<file path="config.mk">
export PLATFORM = ihp-sg13g2
export DESIGN_NAME = parity_frame_tx
export DESIGN_NICKNAME = d
export VERILOG_FILES = /design/src/rtl/parity_frame_tx.sv
export SDC_FILE = /design/constraint.sdc
export NUM_CORES = 1
export LEC_CHECK = 0
export ABC_AREA = 0
export BUFFER_PORTS_ARGS = -buffer_cell sg13g2_buf_4
export CAP_MARGIN = 20
export CORE_AREA = 20 20 83 86
export DETAILED_ROUTE_END_ITERATION = 8
export DIE_AREA = 0 0 103 106
export RECOVER_POWER = 25
export SYNTH_ARGS = -nofsm -noshare
export SYNTH_HDL_FRONTEND = slang
export SYNTH_SLANG_ARGS = --single-unit
</file>
<file path="constraint.sdc">
create_clock -name clk -period 1.1 [get_ports clk]
set_input_delay 0 -clock clk [delete_from_list [all_inputs] [get_ports clk]]
set_output_delay 0 -clock clk [all_outputs]
set_load 0.005 [all_outputs]
</file>
<file path="src/rtl/parity_frame_tx.sv">
// Serialises {parity, data} words as start, data LSB first, parity, stop bits; tx drops on the edge after acceptance.
// Takes one word per valid/ready handshake while idle; din_ready stays low from acceptance through the last stop cycle.
module parity_frame_tx #(
  parameter int N            = 4,
  parameter int CLKS_PER_BIT = 16,
  parameter int STOP_BITS    = 1
) (
  input  logic         clk,
  input  logic         rst_n,
  input  logic [N:0]   din,
  input  logic         din_valid,
  output logic         din_ready,
  output logic         tx,
  output logic         busy,
  output logic         frame_done
);

  localparam int TW = (CLKS_PER_BIT > 1) ? $clog2(CLKS_PER_BIT) : 1;
  localparam int IW = (N > 1) ? $clog2(N) : 1;

  localparam logic [TW-1:0] TMR_MAX   = TW'(CLKS_PER_BIT - 1);
  localparam logic [IW-1:0] IDX_LAST  = IW'(N - 1);
  localparam logic [IW-1:0] STOP_LAST = IW'(STOP_BITS - 1);

  typedef enum logic [2:0] {IDLE, START, DATA, PARITY, STOP} state_t;

  state_t        state_q, state_d;
  logic [N:0]    word_q, word_d;
  logic [TW-1:0] tmr_q, tmr_d;
  logic [IW-1:0] idx_q, idx_d;
  logic          bit_end;

  assign bit_end = (tmr_q == TMR_MAX);

  // idx_q counts data bits in DATA and stop bits in STOP; it is zero elsewhere.
  always_comb begin
    state_d = state_q;
    word_d  = word_q;
    tmr_d   = tmr_q;
    idx_d   = idx_q;

    if (state_q != IDLE) begin
      tmr_d = bit_end ? '0 : tmr_q + 1'b1;
    end

    case (state_q)
      IDLE: begin
        if (din_valid) begin
          word_d  = din;
          tmr_d   = '0;
          idx_d   = '0;
          state_d = START;
        end
      end
      START: begin
        if (bit_end) state_d = DATA;
      end
      DATA: begin
        if (bit_end) begin
          if (idx_q == IDX_LAST) begin
            idx_d   = '0;
            state_d = PARITY;
          end else begin
            idx_d = idx_q + 1'b1;
          end
        end
      end
      PARITY: begin
        idx_d = '0;
        if (bit_end) state_d = STOP;
      end
      STOP: begin
        if (bit_end) begin
          if (idx_q == STOP_LAST) begin
            idx_d   = '0;
            state_d = IDLE;
          end else begin
            idx_d = idx_q + 1'b1;
          end
        end
      end
      default: begin
        state_d = IDLE;
        tmr_d   = '0;
        idx_d   = '0;
      end
    endcase
  end

  always_ff @(posedge clk or negedge rst_n) begin
    if (!rst_n) begin
      state_q <= IDLE;
      word_q  <= '0;
      tmr_q   <= '0;
      idx_q   <= '0;
    end else begin
      state_q <= state_d;
      word_q  <= word_d;
      tmr_q   <= tmr_d;
      idx_q   <= idx_d;
    end
  end

  // Outputs decode registered state only, so reset forces tx high without a clock.
  always_comb begin
    tx = 1'b1;
    case (state_q)
      START:   tx = 1'b0;
      DATA:    tx = word_q[idx_q];
      PARITY:  tx = word_q[N];
      default: tx = 1'b1;
    endcase
  end

  assign din_ready  = (state_q == IDLE);
  assign busy       = (state_q != IDLE);
  assign frame_done = (state_q == STOP) && bit_end && (idx_q == STOP_LAST);

endmodule

</file>
* Word-level counts from Yosys, hierarchy flattened
Cells that the tools add are included.
** Storage, ports and cells
- ROM bits :: 0
- Memories :: 0
- Register bits :: 14
- Logic and storage cells :: 51
- Output and inout bits :: 4
- Bits in writable memories :: 0
- Latch bits :: 0
** Cells by class
- $add $sub $neg :: 2
- Shift-type cells :: 0
- Bitwise gates (word level) :: 1
- Magnitude comparators :: 1
- Divide/modulo/power cells :: 0
- Muxes and demuxes :: 21
- Reductions and logical operators :: 9
- Multiply operators :: 0
- Equality and inequality tests :: 13
** Operator list (count)
- $mux W3 :: 7
- $pmux W3 S5 :: 1
- $ne A2 B2 Y1 const B :: 7
- $mux W4 :: 3
- $mux W2 :: 5
- $pmux W2 S4 :: 1
- $pmux W4 S2 :: 1
- $reduce_and A7 Y1 :: 1
- $eq A3 B2 Y1 const B :: 2
- $add A4 B1 Y4 const B :: 1
- $eq A4 B4 Y1 const B :: 1
- $lt A2 B4 Y1 const B :: 1
- $reduce_and A4 Y1 :: 1
- $reduce_or A4 Y1 :: 1
- $eq A3 B1 Y1 const B :: 1
- $eq A3 B3 Y1 const B :: 1
- $logic_not A3 Y1 :: 1
- $pmux W1 S3 :: 1
- $reduce_bool A3 Y1 :: 1
- $add A2 B1 Y2 const B :: 1
- $bmux W1 S2 :: 1
- $eq A2 B2 Y1 const B :: 1
- $logic_and A1 B1 Y1 :: 2
- $logic_not A2 Y1 :: 1
- 3 further kinds :: 3

* Longest topological paths before layout
- Depth in word-level cells :: 5
- Gate-level depth with buffers :: 5

* Worst setup path before layout
No wires, ideal clock.
- Path kind :: flip-flop to flip-flop
- From :: register tmr_q[0]
- To :: register idx_q[1]
- Stages on the path, launching flop included :: 6
- Period minus slack after synthesis :: 856 ps
- Data arrival time :: 739 ps
- Buffers on the path :: 1
- Slack :: 244 ps
- Setup time :: 117 ps
- Cells stage by stage :: dfrbpq_1 and4_1 buf_8 nand2b_2 or4_1 nand2_1
** Between the ends
- Word-level cells in the longest chain between the ends :: 3
- Elaborated cells between the ends (all ways) :: 4
- Classes of those cells :: 3 x eq/ne; 1 x reduce/logical
** RTL lines
- start: declaration :: RTL line 29 : logic [TW-1:0] tmr_q, tmr_d;
- start signal: assignment :: RTL line 99 : tmr_q <= tmr_d;
- $eq A4 B4 Y1 (*) :: RTL line 33 : assign bit_end = (tmr_q == TMR_MAX);
- $ne A2 B2 Y1 (no line)
- $reduce_and A4 Y1 (no line) (*)
- end signal: assignment :: RTL line 100 : idx_q <= idx_d;
- end: declaration :: RTL line 30 : logic [IW-1:0] idx_q, idx_d;
Mark *: on every way between the ends. The rest lies on a longest branch, timed or not.
A chain may end at the register's enable or synchronous reset.

* Worst setup path in the final report
- From :: register tmr_q[2]
- To :: output port frame_done
** Between the ends
- Word-level cells in the longest chain between the ends :: 3
** RTL lines
- $eq A4 B4 Y1 :: RTL line 33
- $logic_and A1 B1 Y1 (2 in series) :: RTL line 117 : assign frame_done = (state_q == STOP) && bit_end && (idx_q == STOP_LAST);
- end: declaration :: RTL line 15 : output logic frame_done
Every way passes these cells.

==> results.json <==
{
  "cpPeakStageDelay_ns": 0.23,
  "die-height_um": 106,
  "crit_path_max_fanout": 4,
  "rsz0062_at_grt": "no",
  "status": "completed",
  "sequential_cell_fraction_of_total_power_pct": 78.6,
  "vdd.ir_drop.worst_v": 0.00474,
  "placement.io_buffers": 11,
  "die-area_um2": 10900,
  "ys_seq_area_share_pct": 48.0,
  "chip_width_um": 103,
  "power.switching_uw": 109,
  "cts_inserted_buffers": 3,
  "number_of_tap_instances": 0,
  "per_cell_via_count_in_the_routed_design": 6.14,
  "power_frac_clock_pct": 17.1,
  "power_report.internal_total_uw": 761,
  "power_leakage_uw": 0.144,
  "timing.hold.worst.start": "din[4]",
  "grt_pass1_vias": 603,
  "worst_hold_path_type": "in -> reg",
  "grt_max_degree": 9,
  "yosys_warnings": 1,
  "clock_sinks": 14,
  "transition_time_at_the_pin_with_the_least_slew_margin_ns": 0.210,
  "library_cell_with_the_largest_summed_area_after_synthesis": "dfrbpq_1",
  "cts.reportedPaths.clkPinSlew_ns": 0.07,
  "final_nets": 106,
  "swShare_pct": 12.5,
  "report.final.setup_viol": 0,
  "synth.area.top_cells": "dfrbpq_1 (48%), mux2_1 (6.3%), o21ai_1 (5.1%), nand2_1 (4.1%), xnor2_1 (3.0%)",
  "syn2layout_area_growth_pct": 12.3,
  "crit_type": "reg -> out",
  "gr_usage_total_pct": 3.29,
  "critical_path.startpoint_type": "flip-flop",
  "timing_hold_violations_final": 0,
  "crit_path_cell_trace": "and4_2 -> nand2b_2 -> nor4_1 -> buf_4",
  "timing.slew.headroom_pct": 91.6,
  "area_of_the_placeable_core_um2": 3770,
  "clock_path_buffers": 2,
  "netlist_instances": 80,
  "timing_max_transition_violations_final": 0,
  "max_clock_freq_ghz": 1.00,
  "antenna_violating_nets_remaining": 0,
  "grt_overflow": 0,
  "vias_post_dr": 589,
  "drt_pre_antenna_iters": 4,
  "crit_path_end_kind": "output port",
  "cpMaxStageDelayCell": "dfrbpq_1",
  "clock_tree.htree_level_count": 1,
  "syn_nets": 88,
  "post_drt_wl_per_cell_um": 24.1,
  "placer_s_final_routability_congestion_estimate": 0.498,
  "place_hpwl_mm": 1.83,
  "post_route_cells_drive_above_1_share_pct": 19.8,
  "drt_iter0_drc": 24,
  "setup_total_neg_slack_ns": 0,
  "grt_first_pass_wirelength_mm": 3.79,
  "synthDistinctLibCells": 26,
  "comb_power_share_pct": 4.4,
  "initial_core_utilization_pct": 37.9,
  "clkLatencyLatePin_ns": 0.17,
  "floorplan.io_pins": 12,
  "synth_largest_type_area_fraction_pct": 48.0,
  "synth.cell_area_um2": 1430,
  "ant_diodes": 0,
  "finish.utilization_pct": 42.5,
  "routed_wl_mm": 2.31,
  "worst_clock_skew_ns": 0.00471,
  "maxCapViolCount": 0,
  "cp_data_required_time_ns": 1.10,
  "final_cells": 96,
  "floorplan.rows": 16,
  "layout.cells.most_common": "dfrbpq_1",
  "synth_area_per_cell_um2": 17.9,
  "finalCritPeriodShare_pct": 90.7,
  "p_per_area_nw_per_um2": 542,
  "post-route-min-period_ns": 0.998,
  "post-route-drc-count": 0,
  "place.detailed.instances": 91,
  "r2r-start": "tmr_q[2]",
  "layout.filler_cells": 229,
  "layout.cells.most_common_list": "dfrbpq_1 (12), buf_4 (10), nand2_1 (8), o21ai_1 (8), buf_1 (6)",
  "fin_worst_hold_slack_ns": 0.0162,
  "cts-root-buf": "buf_2",
  "synth_seq_cells": 14,
  "worst_ep_arrival_time_ns": 1.00,
  "worst_setup_path_startpoint": "tmr_q[2]",
  "grt_antenna_before_repair": 0,
  "drv_fanout": 0,
  "cts_tree": "done"
}
-- final timing paths --
check | end | slack [ns] | depth (start not counted)
max | frame_done | 0.10 | 4
min | word_q[4] | 0.02 | 2
max reg2reg | state_q[0] | 0.10 | 4
min reg2reg | tmr_q[3] | 0.32 | 2
max in group asynchronous | idx_q[0] | 0.67 | 2
min in group asynchronous | tmr_q[0] | 0.15 | 1
-- sequential cells by signal, indices dropped and copies added (netlist names) --
signal   flops
idx_q        2
word_q       5
state_q      3
tmr_q        4
-- power groups by stage --
| stage | sequential [uW] | combinational (uW) | clock (uW) |
|---|---|---|---|
| 3_5_place_dp | 699 | 37.3 | 0 |
| 5_1_grt | 681 | 42.0 | 176 |
| 4_1_cts | 683 | 37.5 | 157 |
| 3_3_place_gp | 699 | 36.6 | 0 |
| 6_report | 684 | 37.9 | 148 |
| 2_1_floorplan | 699 | 13.3 | 0 |
-- final cells by class --
type                    instances  area [um^2]  share of cell area, %
inverters                       3         16.3                   1.02
clock buffers                   3         27.2                   1.69
repair buffers                 17          205                   12.8
multi-input cells              59          668                   41.6
flip-flops and latches         14          689                   42.9
-- stage by stage --
stage	power, uW	setup slack (ns)	cell area, um^2
after global placement	735	0.200	1560
after detailed placement	736	0.150	1560
final	871	0.102	1610
after CTS	877	0.0531	1590
after floorplan	712	0.244	1430
after global routing	899	0.0124	1610
-- critical path, delay by kind of cell (launching register included) --
kind | cells | cell delay, ns
AND/OR/NAND/NOR | 3 | 0.46
flip-flops | 1 | 0.23
buffers and inverters | 1 | 0.15
-- timing repair --
action	in CTS	in global routing
hold endpoints to repair	0	1
gates resized for setup	1	2
pin swaps	1	0
hold buffers	0	1
setup endpoints to repair	1	2
setup buffers	1	0
-- metal layers --
metal | vias up | part of all wire, % | wire length, um | global-route usage (%)
Metal5 | - | 0 | 0 | 0
Metal4 | 0 | 0.56 | 13 | 0
Metal3 | 4 | 46 | 1070 | 5.40
Metal2 | 262 | 53 | 1230 | 8.18
Metal1 | 323 | - | - | -
-- synthesized netlist by cell type --
cell type	n
dfrbpq_1	14
nor2b_1	2
nor2_1	5
nor3_2	1
nand2b_2	1
nand3b_1	2
and4_1	1
buf_8	1
xnor2_1	3
o21ai_1	8
a221oi_1	2
mux4_1	1
xor2_1	3
nor3_1	4
nand2_1	8
buf_2	1
buf_4	2
or4_1	1
nor4_1	1
inv_1	3
nand2_2	1
mux2_1	5
a21oi_1	4
nand4_1	1
nand3_1	2
nand2b_1	3
-- kinds of logic (layout without fill, tap and decap cells) --
family	Yosys count	after routing	share of synthesized area (%)
AND/OR/NAND/NOR	33	33	21.8
AO/OA/AOI/OAI	14	14	9.64
flip-flops	14	14	48.0
buffers and inverters	7	23	5.46
XOR/XNOR	6	6	6.09
multiplexers	6	6	9.01
No activity file was read; power rests on OpenSTA's default activity.
